## config.mk

```make
export PLATFORM = ihp-sg13g2
export DESIGN_NAME = kvs_cmd_arbiter
export DESIGN_NICKNAME = d
export VERILOG_FILES = /design/src/rtl/kvs_pkg.sv /design/src/rtl/kvs_tag_fifo.sv /design/src/rtl/kvs_cmd_arbiter.sv
export SDC_FILE = /design/constraint.sdc
export NUM_CORES = 1
export LEC_CHECK = 0
export ABC_AREA = 1
export BUFFER_PORTS_ARGS = -buffer_cell sg13g2_buf_4
export CAP_MARGIN = 10
export CORE_AREA = 18 18 637 640
export DETAILED_ROUTE_END_ITERATION = 10
export DIE_AREA = 0 0 655 658
export PLACE_DENSITY = 0.45
export SLEW_MARGIN = 0
export SYNTH_ARGS = -nofsm -noshare
export SYNTH_HDL_FRONTEND = slang
export SYNTH_SLANG_ARGS = --single-unit
```

## constraint.sdc

```tcl
create_clock -name aclk -period 1.1 [get_ports aclk]
set_input_delay 0.22 -clock aclk [delete_from_list [all_inputs] [get_ports aclk]]
set_output_delay 0.22 -clock aclk [all_outputs]
set_load 0.03 [all_outputs]
```

## src/rtl/kvs_pkg.sv

```systemverilog
// Shared types and constants for the KVS kernel command path.
package kvs_pkg;

  localparam int unsigned KVS_CMD_W = 300;
  localparam int unsigned KVS_RSP_W = 512;

  // One-hot bit positions within kvs_cmd_t.op
  localparam int unsigned OP_ERASE  = 0;
  localparam int unsigned OP_WRITE  = 1;
  localparam int unsigned OP_READ   = 2;
  localparam int unsigned OP_SEARCH = 3;
  localparam int unsigned OP_UPDATE = 4;

  typedef struct packed {
    logic [127:0] key;
    logic [127:0] msk;
    logic [31:0]  value;
    logic [6:0]   pri;
    logic [4:0]   op;
  } kvs_cmd_t;

  typedef enum logic [1:0] {
    WAIT_READY,
    RUN,
    DRAIN
  } arb_state_t;

  // Index width that stays at least one bit for a single requester.
  function automatic int unsigned idx_w(input int unsigned n);
    return (n > 1) ? $clog2(n) : 1;
  endfunction

endpackage

```

## src/rtl/kvs_tag_fifo.sv

```systemverilog
// In-order tag FIFO: remembers which requester owns each unacked command.
module kvs_tag_fifo #(
  parameter int unsigned WIDTH = 1,
  parameter int unsigned DEPTH = 16
) (
  input  logic                     aclk,
  input  logic                     areset,
  input  logic                     flush_i,
  input  logic                     push_i,
  input  logic [WIDTH-1:0]         push_data_i,
  input  logic                     pop_i,
  output logic [WIDTH-1:0]         pop_data_o,
  output logic [$clog2(DEPTH):0]   count_o
);

  localparam int unsigned AW = $clog2(DEPTH);
  localparam logic [AW:0] FULL_CNT = (AW+1)'(DEPTH);

  logic [WIDTH-1:0] mem_q [DEPTH];
  logic [AW-1:0]    wr_ptr_q, rd_ptr_q;
  logic [AW:0]      count_q;
  logic             do_push, do_pop;

  assign do_pop  = pop_i && (count_q != '0);
  assign do_push = push_i && ((count_q != FULL_CNT) || do_pop);

  always_ff @(posedge aclk) begin
    if (areset || flush_i) begin
      wr_ptr_q <= '0;
      rd_ptr_q <= '0;
      count_q  <= '0;
    end else begin
      if (do_push) wr_ptr_q <= wr_ptr_q + AW'(1);
      if (do_pop)  rd_ptr_q <= rd_ptr_q + AW'(1);
      case ({do_push, do_pop})
        2'b10:   count_q <= count_q + (AW+1)'(1);
        2'b01:   count_q <= count_q - (AW+1)'(1);
        default: count_q <= count_q;
      endcase
    end
  end

  always_ff @(posedge aclk) begin
    if (do_push) mem_q[wr_ptr_q] <= push_data_i;
  end

  assign pop_data_o = mem_q[rd_ptr_q];
  assign count_o    = count_q;

endmodule

```

## src/rtl/kvs_cmd_arbiter.sv

```systemverilog
// Round-robin arbiter multiplexing requesters onto one KVS command port,
// routing in-order kernel responses back to the requester that issued them.
module kvs_cmd_arbiter
  import kvs_pkg::*;
#(
  parameter int unsigned NUM_REQ   = 2,
  parameter int unsigned TAG_DEPTH = 16
) (
  input  logic                           aclk,
  input  logic                           areset,
  input  logic [NUM_REQ-1:0]             req_valid,
  output logic [NUM_REQ-1:0]             req_ready,
  input  logic [NUM_REQ*KVS_CMD_W-1:0]   req_cmd,
  input  logic                           kvs_ready,
  input  logic                           kvs_cmd_full,
  output logic                           kvs_valid,
  output logic [KVS_CMD_W-1:0]           kvs_cmd,
  input  logic                           kvs_ack,
  input  logic [KVS_RSP_W-1:0]           kvs_rsp,
  output logic [NUM_REQ-1:0]             rsp_valid,
  output logic [KVS_RSP_W-1:0]           rsp_data,
  input  logic                           drain_req,
  output logic                           drain_done,
  output logic [$clog2(TAG_DEPTH):0]     outstanding,
  output logic                           err_orphan
);

  localparam int unsigned TAG_W = idx_w(NUM_REQ);
  localparam int unsigned CNT_W = $clog2(TAG_DEPTH) + 1;
  localparam logic [CNT_W-1:0] DEPTH_CNT = CNT_W'(TAG_DEPTH);

  arb_state_t           state_q, state_d;
  logic [TAG_W-1:0]     ptr_q, ptr_d;
  logic [TAG_W-1:0]     grant_idx, tag_head;
  logic                 grant_found, can_issue, xfer, pop, orphan;
  logic [CNT_W-1:0]     tag_count;
  logic                 kvs_valid_q;
  kvs_cmd_t             kvs_cmd_q, sel_cmd;
  logic [NUM_REQ-1:0]   rsp_valid_q, rsp_valid_d;
  logic [KVS_RSP_W-1:0] rsp_data_q;
  logic                 err_orphan_q;
  logic                 drain_done_c;
  int unsigned          cand;

  // State transitions plus the state-derived issue/drain qualifiers
  always_comb begin
    state_d      = state_q;
    can_issue    = 1'b0;
    drain_done_c = 1'b0;
    if (!kvs_ready) begin
      state_d = WAIT_READY;
    end else begin
      case (state_q)
        WAIT_READY: state_d = RUN;
        RUN:        if (drain_req) state_d = DRAIN;
        DRAIN:      if (!drain_req) state_d = RUN;
        default:    state_d = WAIT_READY;
      endcase
    end
    if (state_q == RUN && !kvs_cmd_full && tag_count < DEPTH_CNT) can_issue = 1'b1;
    if (state_q == DRAIN && tag_count == '0) drain_done_c = 1'b1;
  end

  // Search begins at ptr_q and wraps; the first valid requester wins
  always_comb begin
    grant_found = 1'b0;
    grant_idx   = '0;
    cand        = 0;
    for (int unsigned i = 0; i < NUM_REQ; i++) begin
      cand = 32'(ptr_q) + i;
      if (cand >= NUM_REQ) cand = cand - NUM_REQ;
      if (!grant_found && req_valid[cand[TAG_W-1:0]]) begin
        grant_found = 1'b1;
        grant_idx   = cand[TAG_W-1:0];
      end
    end
  end

  always_comb begin
    req_ready = '0;
    if (can_issue && grant_found) req_ready[grant_idx] = 1'b1;
  end

  assign xfer   = can_issue && grant_found;
  // A falling kvs_ready flushes the tags, so an ack in that cycle has no owner
  assign pop    = kvs_ack && kvs_ready && (tag_count != '0);
  assign orphan = kvs_ack && (tag_count == '0);

  always_comb begin
    ptr_d = ptr_q;
    if (xfer) ptr_d = (grant_idx == TAG_W'(NUM_REQ - 1)) ? '0 : grant_idx + TAG_W'(1);
  end

  always_comb begin
    sel_cmd = req_cmd[KVS_CMD_W-1:0];
    for (int unsigned i = 0; i < NUM_REQ; i++) begin
      if (grant_idx == TAG_W'(i)) sel_cmd = req_cmd[i*KVS_CMD_W +: KVS_CMD_W];
    end
  end

  always_comb begin
    rsp_valid_d = '0;
    for (int unsigned i = 0; i < NUM_REQ; i++) begin
      rsp_valid_d[i] = pop && (tag_head == TAG_W'(i));
    end
  end

  always_ff @(posedge aclk) begin
    if (areset) begin
      state_q      <= WAIT_READY;
      ptr_q        <= '0;
      kvs_valid_q  <= 1'b0;
      rsp_valid_q  <= '0;
      err_orphan_q <= 1'b0;
    end else begin
      state_q     <= state_d;
      ptr_q       <= ptr_d;
      kvs_valid_q <= xfer;
      rsp_valid_q <= rsp_valid_d;
      if (orphan) err_orphan_q <= 1'b1;
    end
  end

  always_ff @(posedge aclk) begin
    if (xfer) kvs_cmd_q  <= sel_cmd;
    if (pop)  rsp_data_q <= kvs_rsp;
  end

  kvs_tag_fifo #(
    .WIDTH (TAG_W),
    .DEPTH (TAG_DEPTH)
  ) u_tag_fifo (
    .aclk        (aclk),
    .areset      (areset),
    .flush_i     (~kvs_ready),
    .push_i      (xfer),
    .push_data_i (grant_idx),
    .pop_i       (pop),
    .pop_data_o  (tag_head),
    .count_o     (tag_count)
  );

  assign kvs_valid   = kvs_valid_q;
  assign kvs_cmd     = kvs_cmd_q;
  assign rsp_valid   = rsp_valid_q;
  assign rsp_data    = rsp_data_q;
  assign drain_done  = drain_done_c;
  assign outstanding = tag_count;
  assign err_orphan  = err_orphan_q;

endmodule
```

## ihp-sg13g2_excerpts/config.mk

```make
# From ihp-sg13g2/config.mk (excerpt)
# The design's config.mk overrides what is set with ?=.
export DONT_USE_CELLS += \
sg13g2_lgcp_1 \
sg13g2_sighold \
sg13g2_slgcp_1 \
sg13g2_dfrbp_2
export IO_PLACER_V ?= Metal2
export IO_PLACER_H ?= Metal3
export CORE_MARGIN ?= 17.5
export PLACE_DENSITY ?= 0.65
export MIN_ROUTING_LAYER    ?= Metal2
export MAX_ROUTING_LAYER    ?= Metal5
```

## ihp-sg13g2_excerpts/tech.lef

```lef
# From ihp-sg13g2/lef/sg13g2_tech.lef (excerpt)
LAYER Metal1
  TYPE ROUTING ;
  DIRECTION HORIZONTAL ;
  PITCH 0.42 ;
  WIDTH 0.16 ;
END Metal1
LAYER Metal2
  TYPE ROUTING ;
  DIRECTION VERTICAL ;
  PITCH 0.48 ;
  WIDTH 0.20 ;
END Metal2
LAYER Metal3
  TYPE ROUTING ;
  DIRECTION HORIZONTAL ;
  PITCH 0.42 ;
  WIDTH 0.20 ;
END Metal3
LAYER Metal4
  TYPE ROUTING ;
  DIRECTION VERTICAL ;
  PITCH 0.48 ;
  WIDTH 0.20 ;
END Metal4
LAYER Metal5
  TYPE ROUTING ;
  DIRECTION HORIZONTAL ;
  PITCH 0.42 ;
  WIDTH 0.20 ;
END Metal5
# From ihp-sg13g2/lef/sg13g2_stdcell.lef (excerpt)
SITE CoreSite
  CLASS CORE ;
  SIZE 0.48 BY 3.78 ;
END CoreSite
```

## ihp-sg13g2_excerpts/setRC.tcl

```tcl
# From ihp-sg13g2/setRC.tcl (excerpt)
# Resistance in kohm and capacitance in pF, per um of wire. Final timing uses extracted values instead.
set_layer_rc -layer Metal2 -resistance 2.53519E-03 -capacitance 1.69121E-04
set_layer_rc -layer Metal3 -resistance 1.54329E-03 -capacitance 1.82832E-04
set_layer_rc -layer Metal4 -resistance 6.31424E-04 -capacitance 1.66454E-04
set_layer_rc -layer Metal5 -resistance 6.84051E-04 -capacitance 8.57431E-05
set_wire_rc -signal -resistance 2.07259E-03 -capacitance 1.73072E-04
set_wire_rc -clock -resistance 2.48603E-03 -capacitance 1.44812E-04
```

## ihp-sg13g2_excerpts/cells.lib

```liberty
/* Parts of the Liberty data used for synthesis and timing (excerpt, values as in the source). It
   holds, for a selection of cell families, the type with the most total area after synthesis of the
   first run. Some cells of the worst setup path after synthesis of the first run are included. Some
   of that path's arcs have their delay table, in full. Everything else is left out. */
/* ihp-sg13g2/lib/sg13g2_stdcell_typ_1p20V_25C.lib */
library (sg13g2_stdcell_typ_1p20V_25C) {
  delay_model : table_lookup;
  capacitive_load_unit (1,pf);
  leakage_power_unit : "1pW";
  time_unit : "1ns";
  voltage_unit : "1V";
  nom_temperature : 25;
  nom_voltage : 1.2;
  operating_conditions (sg13g2_stdcell_typ_1p20V_25C) {
    process : 1;
    temperature : 25;
    voltage : 1.2;
  }
  lu_table_template (TIMING_DELAY_7x7ds1) {
    variable_1 : input_net_transition;
    variable_2 : total_output_net_capacitance;
  }
  cell (sg13g2_a22oi_1) {
    area : 10.8486;
    cell_leakage_power : 138.865;
    pin (Y) {
      direction : "output";
      function : "!((A1*A2)+(B1*B2))";
    }
    pin (A1) {
      direction : "input";
      capacitance : 0.00310361;
    }
    pin (A2) {
      direction : "input";
      capacitance : 0.00309569;
    }
    pin (B1) {
      direction : "input";
      capacitance : 0.00303787;
    }
    pin (B2) {
      direction : "input";
      capacitance : 0.00301539;
    }
  }
  cell (sg13g2_dfrbpq_1) {
    area : 48.9888;
    cell_leakage_power : 510.516;
    pin (Q) {
      direction : "output";
      function : "IQ";
    }
    pin (CLK) {
      direction : "input";
      capacitance : 0.00276968;
    }
    pin (D) {
      direction : "input";
      capacitance : 0.00141962;
    }
    pin (RESET_B) {
      direction : "input";
      capacitance : 0.00508666;
    }
    ff (IQ,IQN) {
      clear : "RESET_B'";
      clocked_on : "CLK";
      next_state : "D";
    }
  }
  cell (sg13g2_mux2_1) {
    area : 18.144;
    cell_leakage_power : 246.339;
    pin (X) {
      direction : "output";
      function : "(!S*A0)+(S*A1)";
    }
    pin (A0) {
      direction : "input";
      capacitance : 0.00278055;
    }
    pin (A1) {
      direction : "input";
      capacitance : 0.00288461;
    }
    pin (S) {
      direction : "input";
      capacitance : 0.00505031;
    }
  }
  cell (sg13g2_nand3_1) {
    area : 9.072;
    pin (Y) {
      direction : "output";
      function : "!(A*B*C)";
      timing () {
        related_pin : "B";
        timing_sense : negative_unate;
        timing_type : combinational;
        cell_fall (TIMING_DELAY_7x7ds1) {
          index_1 ("0.0186, 0.0966, 0.174, 0.3294, 0.6408, 1.263, 2.5074");
          index_2 ("0.001, 0.0234, 0.039, 0.0648, 0.108, 0.18, 0.3");
          values ( \
            "0.0533148, 0.188643, 0.281644, 0.435409, 0.692412, 1.12095, 1.83511", \
            "0.0793009, 0.223065, 0.316535, 0.470481, 0.727995, 1.15692, 1.87092", \
            "0.0964369, 0.254611, 0.349713, 0.504202, 0.761771, 1.19054, 1.9057", \
            "0.119542, 0.308527, 0.411013, 0.569884, 0.82877, 1.25777, 1.97299", \
            "0.151558, 0.395689, 0.514605, 0.689952, 0.960926, 1.39386, 2.10871", \
            "0.19783, 0.52577, 0.675432, 0.886294, 1.19177, 1.65365, 2.38264", \
            "0.268195, 0.709684, 0.911292, 1.18024, 1.55747, 2.09096, 2.88425" \
          );
        }
      }
    }
    pin (A) {
      direction : "input";
      capacitance : 0.00287977;
    }
    pin (B) {
      direction : "input";
      capacitance : 0.00300949;
    }
    pin (C) {
      direction : "input";
      capacitance : 0.00297917;
    }
  }
  cell (sg13g2_xnor2_1) {
    area : 14.5152;
    pin (Y) {
      direction : "output";
      function : "!(A^B)";
      timing () {
        related_pin : "B";
        timing_sense : non_unate;
        timing_type : combinational;
        cell_rise (TIMING_DELAY_7x7ds1) {
          index_1 ("0.0186, 0.0966, 0.174, 0.3294, 0.6408, 1.263, 2.5074");
          index_2 ("0.001, 0.0234, 0.039, 0.0648, 0.108, 0.18, 0.3");
          values ( \
            "0.04714, 0.18021, 0.270233, 0.418857, 0.667403, 1.08137, 1.77114", \
            "0.0754391, 0.216223, 0.306536, 0.455278, 0.70431, 1.11826, 1.80917", \
            "0.0931871, 0.250497, 0.341779, 0.490536, 0.739384, 1.15429, 1.84316", \
            "0.117208, 0.310498, 0.410206, 0.56315, 0.812356, 1.22616, 1.91621", \
            "0.149833, 0.402467, 0.524303, 0.697577, 0.959387, 1.37655, 2.06584", \
            "0.191337, 0.52849, 0.685582, 0.903255, 1.20989, 1.66133, 2.36013", \
            "0.243792, 0.692733, 0.905899, 1.19166, 1.58563, 2.13011, 2.91259" \
          );
        }
      }
    }
    pin (A) {
      direction : "input";
      capacitance : 0.00562179;
    }
    pin (B) {
      direction : "input";
      capacitance : 0.00508831;
    }
  }
}
```

Yosys cells after proc, flatten, opt, wreduce, memory -nomap -nowiden
Memories as Yosys holds them, arrays and structs flattened. A register that Yosys moved wholly into a read port is not among the register bits.
Cells that the tools add are included.
Storage, ports and cells
  word-level logic and storage cells: 87
  bits in registers: 832
  input bits: 1120
  memory bits (writable): 16
  memories kept: 1
Memory list
  u_tag_fifo.mem_q: depth 16, width 1, read ports 1, clocked after Yosys merged registers in 1, write ports 1, RTL line kvs_tag_fifo.sv:19  | logic [WIDTH-1:0] mem_q [DEPTH];
Operators by class
  bitwise gates (word level): 2
  add/subtract/negate cells: 8
  magnitude comparators: 7
  reductions and logical operators: 23
  mux-type cells: 25
  equality and inequality tests: 7
Operators with widths (count)
  2-to-1 mux 300 bit: 1
  2-to-1 mux 1 bit: 16
  logical AND 1 bit: 13
  one-hot mux 5 bit (2 select lines): 1
  adder 4 x 1 -> 4 bit (second input constant): 2
  2-to-1 mux 4 bit: 2
  < comparator 1 x 2 -> 1 bit (second input constant): 3
  2-to-1 mux 2 bit: 3
  one-hot mux 2 bit (3 select lines): 1
  adder 5 x 1 -> 5 bit (second input constant): 1
  logical NOT 5 bit: 1
  < comparator 5 bit (second input constant): 1
  inequality test 5 bit (second input constant): 1
  nonzero test 5 bit: 1
  subtractor 5 x 1 -> 5 bit (second input constant): 1
  == test 2 x 1 -> 1 bit (second input constant): 2
  == test 2 bit (second input constant): 2
  inequality test 2 bit (second input constant): 2
  adder 1 x 1 -> 2 bit (second input constant): 1
  >= comparator 1 x 2 -> 1 bit (second input constant): 1
  >= comparator 2 bit (second input constant): 1
  logical NOT 1 bit: 2
  logical NOT 2 bit: 1
  logical OR 1 bit: 2
  other kinds (8): 10

Depth between registers and ports, before layout
Gate-level depths: netlist of the first run.
  depth after elaboration: 13
  mapped depth: 13
  gate-level depth less buffers: 11

Modules after synthesis
A second synthesis of the first run with hierarchy kept.
Second synthesis, totals
  cells, all modules: 4751
  area total of the unflattened synthesis: 77284.4 µm²
Modules (own cells, without submodules)
  kvs_cmd_arbiter: instances 1, seq. area each 40121.8 µm², area an instance 74243.4 µm², cells an instance 4543
  kvs_tag_fifo: instances 1, seq. area each 1616.6 µm², area an instance 3040.9 µm², cells an instance 208

Least setup slack after synthesis of the first run
Ideal clock, no wire load.
  kind: register -> register
  from: register u_tag_fifo.count_q[2], in the netlist u_tag_fifo.count_o[2]
  to: register u_tag_fifo.count_q[4], in the netlist u_tag_fifo.count_o[4]
  stages on the path, launching flop included: 13
  arrival: 1.193 ns
  period minus slack after synthesis: 1.311 ns
  path buffers: 3
  data required time: 0.982 ns
  path slack: -0.211 ns
  setup time: 0.118 ns
  path through: dfrbpq_1 > buf_8 > nor2_2 > nand3_1 > buf_4 > nand3_1 > buf_8 > xnor2_1 > nor2b_2 > nand2_2 > nand2_1 > nand2b_2 > nor2b_2
On the way
  cells in the longest elaborated chain, start to end: 7
  elaborated cells between the ends (all ways): 16
  those cells by class: add/sub (2); order compare (1); eq/ne (3); mux (2); reduce/logical (8)
Ends and longest elaborated chain
  from (decl): RTL line kvs_tag_fifo.sv:21  | logic [AW:0] count_q;
  from (signal assigned): RTL line kvs_tag_fifo.sv:36  | 2'b10: count_q <= count_q + (AW+1)'(1);
  from (signal assigned): RTL line kvs_tag_fifo.sv:37  | 2'b01: count_q <= count_q - (AW+1)'(1);
  from (signal assigned): RTL line kvs_tag_fifo.sv:38  | default: count_q <= count_q;
  < comparator 5 bit or nonzero test 5 bit (tied branches): RTL line kvs_cmd_arbiter.sv:60, kvs_tag_fifo.sv:24, kvs_cmd_arbiter.sv:86
  logical AND 1 bit, on equally long branches: RTL line kvs_cmd_arbiter.sv:60, kvs_cmd_arbiter.sv:86
  2-to-1 mux 1 bit or logical AND 1 bit (tied branches): RTL line kvs_cmd_arbiter.sv:60, kvs_tag_fifo.sv:24
  logical AND 1 bit or logical OR 1 bit (tied branches): RTL line kvs_cmd_arbiter.sv:84, kvs_tag_fifo.sv:25
  logical AND 1 bit: RTL line kvs_tag_fifo.sv:25  | assign do_push = push_i && ((count_q != FULL_CNT) || do_pop);
  == test 2 x 1 -> 1 bit or == test 2 bit (tied branches): RTL line kvs_tag_fifo.sv:35  | case ({do_push, do_pop})
  one-hot mux 5 bit (2 select lines) or nonzero test 2 bit (tied branches)
Several ways; a longest one is shown, not always the timed one.
A chain may end at the register's enable or synchronous reset.

Worst setup path after layout of the first run
  from: register state_q[0]
  to: output req_ready[0]
On the way
  cells in the longest elaborated chain, start to end: 6
Ends and longest elaborated chain
  from (decl): RTL line kvs_cmd_arbiter.sv:32  | arb_state_t state_q, state_d;
  from (signal assigned): RTL line kvs_cmd_arbiter.sv:116  | state_q <= state_d;
  == test 2 x 1 -> 1 bit: RTL line kvs_cmd_arbiter.sv:60  | if (state_q == RUN && !kvs_cmd_full && tag_count < DEPTH_CNT) can_issue = 1'b1;
  logical AND 1 bit (2 in series): RTL line kvs_cmd_arbiter.sv:60
  2-to-1 mux 1 bit: RTL line kvs_cmd_arbiter.sv:60
  logical AND 1 bit: RTL line kvs_cmd_arbiter.sv:81  | if (can_issue && grant_found) req_ready[grant_idx] = 1'b1;
  2-to-1 mux 2 bit: RTL line kvs_cmd_arbiter.sv:81
  to (decl): RTL line kvs_cmd_arbiter.sv:12  | output logic [NUM_REQ-1:0] req_ready,
Every way passes these cells.

The excerpt's cells in the synthesized netlist of the first run
Instances and area
  dfrbpq_1: count 852, area 41738.5 µm²
  mux2_1: count 512, area 9289.7 µm²
  a22oi_1: count 300, area 3254.6 µm²
  nand3_1: count 12, area 108.9 µm²
  xnor2_1: count 3, area 43.5 µm²
  other types (24): count 957, area 7823.7 µm²
  all cells: count 2636, area 62258.9 µm²

Worst setup path after synthesis of the first run, arc by arc
Ideal clock, no wire load.
Launch
  kind: register -> register
  clock arrival at the launching flip-flop: 0.0000 ns
Arcs
  dfrbpq_1: timing arc CLK to Q, transitions rise to rise, input transition 0.0000 ns, output load 0.0387 pF, cell delay 0.2549 ns
  buf_8: timing arc A to X, transitions rise to rise, input transition 0.1644 ns, output load 0.0178 pF, cell delay 0.1221 ns
  nor2_2: timing arc A to Y, transitions rise to fall, input transition 0.0295 ns, output load 0.0057 pF, cell delay 0.0333 ns
  nand3_1: timing arc A to Y, transitions fall to rise, input transition 0.0456 ns, output load 0.0039 pF, cell delay 0.0428 ns
  buf_4: timing arc A to X, transitions rise to rise, input transition 0.0383 ns, output load 0.0170 pF, cell delay 0.0945 ns
  nand3_1: timing arc B to Y, transitions rise to fall, input transition 0.0351 ns, output load 0.0084 pF, cell delay 0.1042 ns
  buf_8: timing arc A to X, transitions fall to fall, input transition 0.0970 ns, output load 0.0217 pF, cell delay 0.1077 ns
  xnor2_1: timing arc B to Y, transitions fall to rise, input transition 0.0263 ns, output load 0.0085 pF, cell delay 0.0950 ns
  nor2b_2: timing arc B_N to Y, transitions rise to rise, input transition 0.1008 ns, output load 0.0057 pF, cell delay 0.1318 ns
  nand2_2: timing arc A to Y, transitions rise to fall, input transition 0.0524 ns, output load 0.0058 pF, cell delay 0.0482 ns
  nand2_1: timing arc B to Y, transitions fall to rise, input transition 0.0359 ns, output load 0.0057 pF, cell delay 0.0464 ns
  nand2b_2: timing arc B to Y, transitions rise to fall, input transition 0.0397 ns, output load 0.0026 pF, cell delay 0.0370 ns
  nor2b_2: timing arc B_N to Y, transitions fall to fall, input transition 0.0270 ns, output load 0.0014 pF, cell delay 0.0746 ns
At the end point
  arrival: 1.1926 ns
  data required time: 0.9820 ns
  path slack: -0.2106 ns

==> flow_summary.toml, run 1 <==
[outcome]
status = "complete, but fails checks"
violations = "fanout limit, setup timing"

[detailed_routing]
drc = 0
wl_per_cell_um = 48.06
ant_nets = 0
dr.pass1.iters = 5
dr_wl_metal4_um = 8727
dr_total_vias = 35662
finalWirelength_um = 332100
metal2Wirelength_um = 160100
dr.first_iter.drc_count = 1966
dr_wl_metal3_um = 161700
drt-vias-per-instance = 5.162

[critical_path]
path_depth = 11
crit_required_ns = 0.88
crit_path_end_kind = "output pin"
cp_top_family = "buffers and inverters"
slowest_stage = "dfrbpq_1"
crit_type = "flop to output pin"
cpPeakStageDelay_ns = 0.18
reg2reg_depth = 14
cp-start-kind = "flop"
cp_num_buf_inv = 8
crit_chain = "inv_2, nor3_2, nand2_2, buf_8, inv_4, nand2_2, buf_8, buf_16, buf_16, inv_8, buf_16"
critPathArrivalTime_ns = 1.33
cp_common_cell = "buf_16"
crit_path_max_fanout = 3

[placement]
dp.cells = 5627
post_dp_cell_area_sq_um = 99650
gp_congestion = 0.6866
dp_hpwl_um = 285900
io_buffers = 1943

[timing]
layout_setup_ws_ns = -0.4456
setup_violations = 852
tightest_slew_ns = 0.2119
period_needed_ns = 1.546
clock.fmax_mhz = 647.0
layout_worst_path_cycle_share = 1.405
slew_headroom = 0.9155
slew_violations = 0
drv_fanout = 1
hold-worst-slack_ns = 0.07779
final_hold_viol_count = 0
fin_skew_ns = 0.02288
rsz0062_at_grt = "true"

[yosys]
syn_avg_cell_area_sq_um = 23.62
syn_area_sq_um = 62270
ys.flop_type = "dfrbpq_1"
synth_cell_type_count = 29
ys_warn_count = 1
synth_seq_cells = 852
ys_seq_area_frac = 0.6704
synth_cells = 2636

[layout]
stdcell_area_sq_um = 126100
area_growth_pct = 102.5
drive_above_1_share = 0.3468
nets = 8014
layout.cells.non_filler = 6909

[power]
p_per_area_nw_per_um2 = 1041
power_mw = 131.2
p_switching_mw = 37.42
p_leak_nw = 17460
power_frac_comb = 0.318
ir_worst_vdd_mv = 23.27
switching_share = 0.2852
internal_power_mw = 93.77
p_seq_frac = 0.474
p_clk_frac = 0.208

[grt]
antenna_found_initial = 70
grt_overflow_total = 0
first_global_vias = 38717
grt_max_degree = 17
grt_pass1_wl_um = 424700
grt_usage = 0.09552

[worst_hold_path]
hold_class = "input pin to flop"
hold_depth = 3

[clock_network]
tritoncts = "done"
cts.sinks = 852
clk_latency_ns = 0.40
cts_made_buffers = 124
cts_buffer_depth = 3
cts_root_buffer = "buf_16"
clk_transition_reported_paths_ns = 0.03
htreeDepth = 4

[die]
rows = 164
die_y_um = 658
taps = 0
core_area_sq_um = 383600
ios = 1944
die_area_sq_um = 431000
die_w_um = 655
start_util = 0.1623

[flow_run]
maxCapViolCount = 0
worst reg2reg max path: cells and delay by family, from the launching register on:
family / cells / stage delay [ns]
DFF: 1 / 0.18
AOI/OAI and AO/OA: 1 / 0.11
buffers and inverters: 10 / 0.78
and+or+nand+nor: 3 / 0.25
area by class of cell:
class	instances	area [sq um]
timing repair buffer	3457	53610
fill	24276	257500
clock inverter	1	10.89
clock buffer	129	5851
antenna	11	59.88
tie	852	6183
inverter	329	1816
sequential	852	41750
multi-input combinational	1278	16800
stage by stage:
stage | setup slack (ns) | utilization | TNS [ns]
after global routing | -0.7700 | 0.3286 | -355.69
final | -0.4456 | 0.3287 | -191.29
after detailed placement | -0.9066 | 0.2598 | -312.22
after floorplan | -0.1353 | - | -22.99
after CTS | -0.6825 | 0.3250 | -246.50
after global placement | -0.5929 | 0.2597 | -305.91
Yosys cell counts (12+ instances only):
library cell / number / area, sq um
dfrbpq_1: 852 / 41740
mux2_1: 512 / 9290
o21ai_1: 326 / 2957
inv_1: 325 / 1769
a22oi_1: 300 / 3255
buf_2: 87 / 789.3
buf_4: 60 / 870.9
nand2_1: 55 / 399.2
buf_1: 23 / 166.9
nor2_1: 17 / 123.4
a21oi_1: 13 / 117.9
nand3_1: 12 / 108.9
nor3_1: 12 / 108.9
path summary, 6_finish.rpt:
check	slack, ns	endpoint	from
hold / removal	0.08	kvs_cmd[226]	req_cmd[226]
setup / recovery	-0.45	req_ready[0]	state_q[0]
hold reg to reg	0.28	flop	u_tag_fifo.rd_ptr_q[3]
setup reg to reg	-0.35	kvs_cmd[278]	state_q[0]
cell usage in the layout, fill, tap and decap left out:
| master | netlist | final |
|---|---|---|
| inv_4 | 0 | 2 |
| nand2_2 | 5 | 8 |
| nor2b_2 | 3 | 3 |
| nor3_1 | 12 | 9 |
| inv_8 | 0 | 1 |
| dlygate4sd3_1 | 0 | 1113 |
| nand4_1 | 1 | 1 |
| a22oi_1 | 300 | 300 |
| buf_8 | 6 | 119 |
| nor2_1 | 17 | 15 |
| inv_2 | 4 | 4 |
| xor2_1 | 1 | 1 |
| mux2_1 | 512 | 512 |
| dfrbpq_1 | 852 | 848 |
| a21o_1 | 1 | 1 |
| tiehi | 1 | 852 |
| and2_1 | 1 | 1 |
| dfrbpq_2 | 0 | 4 |
| nand2_1 | 55 | 52 |
| a21oi_1 | 13 | 13 |
| o21ai_1 | 326 | 326 |
| nand2b_2 | 1 | 1 |
| nor2b_1 | 4 | 4 |
| nand2b_1 | 1 | 1 |
| buf_2 | 87 | 53 |
| nand3_1 | 12 | 12 |
| inv_1 | 325 | 323 |
| antennanp | 0 | 11 |
| buf_16 | 0 | 177 |
| buf_1 | 23 | 119 |
| xnor2_1 | 3 | 3 |
| nor3_2 | 5 | 8 |
| buf_4 | 60 | 2005 |
| a21oi_2 | 2 | 2 |
| nor2_2 | 3 | 5 |
timing repair:
| action | 4_1_cts | 5_1_grt |
|---|---|---|
| resized for setup | 91 | 151 |
| hold buffers | 1112 | 1 |
| hold endpoints to repair | 816 | 1 |
| setup buffers | 19 | 12 |
| endpoints found under the setup margin | 1249 | 1596 |
| pin swaps | 6 | 49 |
flip-flops by register name, summed over array words and instances (netlist names), 2 cells and up, named ones only:
| name | cells |
|---|---|
| u_tag_fifo.wr_ptr_q | 4 |
| state_q | 2 |
| rsp_data | 512 |
| kvs_cmd | 300 |
| u_tag_fifo.count_o | 5 |
| u_tag_fifo.mem_q | 16 |
| rsp_valid | 2 |
| u_tag_fifo.rd_ptr_q | 4 |
cell families after synthesis:
| logic type | synth area share |
|---|---|
| flip-flops | 0.6704 |
| other | 0.0001166 |
| buffers and inverters | 0.06050 |
| multiplexers | 0.1492 |
| AND/OR/NAND/NOR | 0.01649 |
| XOR/XNOR | 0.0009326 |
| AO/OA/AOI/OAI | 0.1023 |
power by group through the flow:
stage          combinational (mW)  clock, mW  sequential, mW
2_1_floorplan                6.48          0            70.7
3_3_place_gp                 38.9          0            62.3
3_5_place_dp                 38.7          0            62.4
4_1_cts                      41.9       27.6            62.2
5_1_grt                      43.7       28.8            63.0
6_report                     41.8       27.3            62.1
layer usage:
| layer | global-route usage | part of all wire | vias up |
|---|---|---|---|
| Metal5 | 0.0007031 | 0.0047 | - |
| Metal4 | 0.003483 | 0.026 | 136 |
| Metal3 | 0.1697 | 0.49 | 946 |
| Metal2 | 0.2113 | 0.48 | 17011 |
| Metal1 | - | - | 17569 |
(Power assumes the default switching activity.)
==> run 2: changes to the inputs <==
Settings changed: ABC_AREA 1 to 0, CORE_AREA 18 18 637 640 to 18 18 640 643, DIE_AREA 0 0 655 658 to 0 0 658 661, PLACE_DENSITY 0.45 to 0.34, SYNTH_HIERARCHICAL from default to 1.
==> run 2 against run 1 <==
  * The run still ends with fanout limit, setup timing unresolved
  * Final area rose by 2.0%
  * Clock skew fell by 0.011 ns
  * Critical endpoint is now u_tag_fifo/mem_q[10]
  * Sequential share of layout area fell by 0.65 points
  * Critical path type is now flop to flop
  * Highest routed layer unchanged
  * Critical path depth fell by 1
  * Largest power group unchanged
  * Final cell count fell by 8.5%
==> flow_summary.toml, run 2 <==
[timing]
final_hold_viol_count = 0
slew_headroom = 0.9095
fin_skew_ns = 0.01156
clock.fmax_mhz = 677.9
layout_worst_path_cycle_share = 1.341
fin_tns_setup_ns = -158.89
slew_violations = 0
setup_violations = 852
period_needed_ns = 1.475
rsz0062_at_grt = "true"
tightest_slew_ns = 0.2270
layout_setup_ws_ns = -0.3752
drv_fanout = 1

[critical_path]
crit_path_max_fanout = 6
crit_type = "flop to flop"
critPathArrivalTime_ns = 1.74
crit_required_ns = 1.37
cp-start-kind = "flop"
rr_startpoint = "state_q[1]"
crit_path_end_kind = "flop"
critPathLaunch = "state_q[1]"

[layout]
drive_above_1_share = 0.3798
area_growth_pct = 92.85
largest_reg_flops = 512
utilization = 0.3317
nets = 7419
layout.cells.non_filler = 6324
final_common_cell = "buf_4"
final_cell_mix = "1960 x buf_4, 1122 x mux2_1, 873 x dlygate4sd3_1"

[yosys]
synth_seq_cells = 852
synth_xor_xnor_area_share = 0.002177
synth.most_common_cell = "mux2_1"
synth_comb_area_leader = "multiplexers"
ys_top_cells_by_area = "dfrbpq_1 63%, mux2_1 31%, buf_16 1.8%"
synth.area.mux_share = 0.3101
syn_avg_cell_area_sq_um = 29.53
syn_area_sq_um = 66690
ys_warn_count = 4
yosys.area.top_type_share = 0.6259
synth_compound_area_frac = 0.003290
synthSimpleGateAreaFrac = 0.01222
ys.flop_type = "dfrbpq_1"
synth_cells = 2258
ys_seq_area_frac = 0.6259
synth_cell_type_count = 37
yosys-top-cells-count = "1128 x mux2_1, 852 x dfrbpq_1, 43 x buf_4, 40 x buf_8, 27 x nor2_1"
yosys.area.top_type = "dfrbpq_1"

[outcome]
violations = "fanout limit, setup timing"
status = "complete, but fails checks"

[grt]
antenna_found_initial = 72
grt_pass1_wl_um = 425000
grt_max_degree = 17
grt_overflow_total = 0
grt_usage = 0.09764
first_global_vias = 35372

[placement]
pre_cts_ws_ns = -0.5691
dp_hpwl_um = 301600
gp_congestion = 0.6761
io_buffers = 1943
dp.cells = 5213

[clock_network]
clk_transition_reported_paths_ns = 0.03
cts.sinks = 852
tritoncts = "done"
cts_made_buffers = 124
cts_buffer_depth = 3
cts_root_buffer = "buf_16"
clk_latency_ns = 0.39
htreeDepth = 4

[power]
power_mw = 111.0
p_leak_nw = 17590
ir_worst_vdd_mv = 18.78
p_per_area_nw_per_um2 = 863.4

[detailed_routing]
drt-vias-per-instance = 4.975
dr_total_vias = 31459
wl_per_cell_um = 53.94
ant_nets = 0
drc = 0
dr.pass1.iters = 5
dr.first_iter.drc_count = 1349
finalWirelength_um = 341100

[die]
taps = 0
die_w_um = 658
die_area_sq_um = 434900
core_area_sq_um = 387700
start_util = 0.1720
ios = 1944
die_y_um = 661
rows = 165

[worst_hold_path]
hold_class = "input pin to flop"
worstHoldStart = "req_cmd[97]"

[flow_run]
maxCapViolCount = 0
run 2: metal layers:
layer / global-route usage / vias up / wire [um]
Metal1: - / 16116 / -
Metal2: 0.2294 / 14844 / 179300
Metal3: 0.1663 / 399 / 158300
Metal4: 0.0004344 / 100 / 2623
Metal5: 0 / - / 848
run 2: cell families after synthesis:
group           after synthesis
xor+xnor                     10
compound gates               21
buf+inv                     150
other cells                   2
flops                       852
simple gates                 89
mux                        1134
run 2: worst max-delay path: stages, from the launching register on:
cell,delay (ns)
dfrbpq_1,0.17
nand2b_2,0.11
or4_1,0.23
buf_1,0.10
buf_8,0.08
inv_8,0.04
inv_4,0.02
a21oi_2,0.12
nor2b_2,0.20
nand4_1,0.15
mux2_1,0.16
run 2: worst paths after layout:
check / to / slack (ns) / cells past startpoint
worst max register to register: u_tag_fifo/mem_q[10] / -0.38 / 10
worst min register to register: err_orphan / 0.29 / 2
worst max-delay path: u_tag_fifo/mem_q[10] / -0.38 / 10
worst min-delay path: kvs_cmd[97] / 0.14 / 3
run 2: area by class of cell:
class,count,area (sq um)
inverters,10,85.28
multi-input cells,1254,21940
clock inverters,1,10.89
diodes,21,114.3
clock buffers,129,5851
flip-flops and latches,852,41750
tie cells,852,6183
repair buffers,3205,52670
fillers,24582,259100
run 2: metrics by stage:
stage,hold WS (ns),instance area (sq um)
final,0.1370,128600
after global routing,0.00001465,128600
after CTS,0.00007400,127500
after detailed placement,0.2801,102600
after global placement,0.2778,102600
after floorplan,0.2828,73230
run 2: timing repair:
item / in CTS / in global routing
gates cloned: 0 / 0
setup endpoints to repair: 1088 / 1508
setup buffers: 84 / 24
pin swaps: 15 / 7
resized for setup: 341 / 81
hold endpoints to repair: 723 / 14
hold buffers: 852 / 21
run 2: where the power goes:
| group | switching (mW) | internal (mW) | total (mW) |
|---|---|---|---|
| combinational | 15.1 | 14.6 | 29.7 |
| clock | 10.3 | 17.0 | 27.4 |
| sequential | 2.78 | 51.1 | 53.9 |
| total | 28.2 | 82.8 | 111 |
==> run 3: changes to the inputs <==
--- a/config.mk
+++ b/config.mk
@@ -9,8 +9,11 @@
 export BUFFER_PORTS_ARGS = -buffer_cell sg13g2_buf_4
 export CAP_MARGIN = 10
-export CORE_AREA = 18 18 640 643
+export CELL_PAD_IN_SITES_DETAIL_PLACEMENT = 0
+export CELL_PAD_IN_SITES_GLOBAL_PLACEMENT = 1
+export CORE_AREA = 18 18 642 645
 export DETAILED_ROUTE_END_ITERATION = 10
-export DIE_AREA = 0 0 658 661
-export PLACE_DENSITY = 0.34
+export DIE_AREA = 0 0 660 663
+export HOLD_SLACK_MARGIN = 0.02
+export PLACE_DENSITY = 0.4
 export SLEW_MARGIN = 0
 export SYNTH_ARGS = -nofsm -noshare
==> constraint.sdc (replaced) <==
create_clock -name aclk -period 1.1 [get_ports aclk]
set_input_delay 0.11 -clock aclk [delete_from_list [all_inputs] [get_ports aclk]]
set_output_delay 0.11 -clock aclk [all_outputs]
set_load 0.03 [all_outputs]
==> run 3 against run 2 <==
  * The flow still finishes with violations (fanout limit, setup timing)
  * Clock power hardly changed
  * Sequential power about the same
  * Sequential cell count stayed put
  * Largest cell class unchanged
  * Clock-buffer cell count stayed put
  * Utilization up 0.89 points
  * Maximum frequency decreased by 0.11%
  * Register-to-register slack about the same
  * Critical endpoint is now kvs_cmd[56]
  * Sequential share of layout area shrank 0.95 points
  * Clock skew is 0.0023 ns higher
  * Combinational power rose by 2%
==> flow_summary.toml, run 3 (synthesis results as in run 2) <==
[grt]
first_global_vias = 36146
grt_usage = 0.09428
antenna_found_initial = 66
grt_overflow_total = 0
grt_pass1_wl_um = 417900
grt_max_degree = 17

[power]
p_per_area_nw_per_um2 = 842.5
ir_worst_vdd_mv = 23.70
p_leak_nw = 17520
power_mw = 111.6

[critical_path]
cp-start-kind = "flop"
crit_path_max_fanout = 7
slowest_stage = "mux2_2"
cp_top_family = "buffers and inverters"
cp_common_cell = "buf_8"
crit_type = "flop to flop"
crit_required_ns = 1.36
cpPeakStageDelay_ns = 0.21
critPathArrivalTime_ns = 1.74
crit_chain = "nand2b_1, nand2_2, buf_8, buf_1, buf_8, buf_8, buf_8, buf_16, buf_16, buf_4, mux2_2, mux2_1"
crit_path_end_kind = "flop"
cp_num_buf_inv = 8

[layout]
nets = 7641
area_growth_pct = 98.64
drive_above_1_share = 0.3769
largest_reg_flops = 512
nFillCells = 24358
multiInputGateArea_sq_um = 22070
utilization = 0.3406
layout.cells.non_filler = 6539
final_common_cell = "buf_4"
final_cell_mix = "1961 x buf_4, 1118 x dlygate4sd3_1, 1081 x mux2_1"
seq_area_sq_um = 41750
stdcell_area_sq_um = 132500

[clock_network]
clk_latency_ns = 0.39
tritoncts = "done"
clk_transition_reported_paths_ns = 0.03
cts_buffer_depth = 3
cts.sinks = 852
cts_root_buffer = "buf_16"
cts_made_buffers = 124
htreeDepth = 4

[detailed_routing]
dr.first_iter.drc_count = 1345
ant_nets = 0
dr.pass1.iters = 4
wl_per_cell_um = 50.76
finalWirelength_um = 331900
drt-vias-per-instance = 4.906
dr_total_vias = 32081
drc = 0

[placement]
gp_congestion = 0.6580
pre_cts_ws_ns = -0.6245
dp.cells = 5214
dp_hpwl_um = 289200
io_buffers = 1943
post_dp_cell_area_sq_um = 102700

[worst_hold_path]
hold_class = "input pin to flop"

[timing]
setup_violations = 850
clock.fmax_mhz = 677.1
hold-worst-slack_ns = 0.07930
final_hold_viol_count = 0
tightest_slew_ns = 0.2335
drv_fanout = 1
slew_violations = 0
fin_tns_setup_ns = -167.51
layout_setup_ws_ns = -0.3768
fin_skew_ns = 0.01386
rsz0062_at_grt = "true"
slew_headroom = 0.9069
period_needed_ns = 1.477
layout_worst_path_cycle_share = 1.343

[die]
core_area_sq_um = 388900
ios = 1944
die_w_um = 660
start_util = 0.1715
die_y_um = 663
taps = 0
rows = 165
die_area_sq_um = 437600

[outcome]
violations = "fanout limit, setup timing"
status = "complete, but fails checks"

[flow_run]
maxCapViolCount = 0
[run 3: cell count changes in the layout (fill, tap and decap cells not counted), moves of 7 or more]
cell	previous run	this run
antennanp	21	14
buf_16	281	271
dlygate4sd3_1	873	1118
buf_8	87	106
buf_1	105	68
mux2_1	1122	1081
mux2_2	7	48
[run 3: area by class of cell]
class,count,share of cell area
Antenna cell,14,0.0005753
Sequential cell,852,0.3152
Inverter,10,0.0006164
Clock inverter,1,0.00008218
Tie cell,852,0.04668
Multi-Input combinational cell,1254,0.1666
Clock buffer,129,0.04417
Timing Repair Buffer,3427,0.4261
[run 3: repair_timing]
action,in CTS,in global routing
pin swaps,21,15
hold buffers,1079,39
hold endpoints to repair,829,40
gates resized for setup,332,151
setup buffers,51,25
endpoints found under the setup margin,873,1031
[run 3: worst register-to-register path: cells and delay by family, from the launching register on]
family	cells	stage delay, ns
buf+inv	8	0.68
flops	1	0.17
mux	2	0.34
simple gates	2	0.17
[run 3: final timing paths]
| path | slack [ns] | end | cells after the start | start |
|---|---|---|---|---|
| setup / recovery | -0.38 | kvs_cmd[56] | 12 | ptr_q |
| hold / removal | 0.08 | kvs_valid | 4 | kvs_cmd_full |
| setup reg to reg | -0.38 | kvs_cmd[56] | 12 | ptr_q |
| hold reg to reg | 0.29 | err_orphan | 2 | err_orphan |
[run 3: where the power goes]
| group | switching [mW] | internal, mW |
|---|---|---|
| logic | 15.3 | 15.1 |
| registers | 2.80 | 51.1 |
| clock network | 10.3 | 17.0 |
| total | 28.4 | 83.2 |
[run 3: metal layers]
| layer | wire length, um | global-route usage | vias up |
|---|---|---|---|
| Metal1 | - | - | 16547 |
| Metal2 | 175200 | 0.2235 | 15100 |
| Metal4 | 4669 | 0.002550 | 64 |
| Metal5 | 674 | 0.0002915 | - |
| Metal3 | 151400 | 0.1565 | 370 |
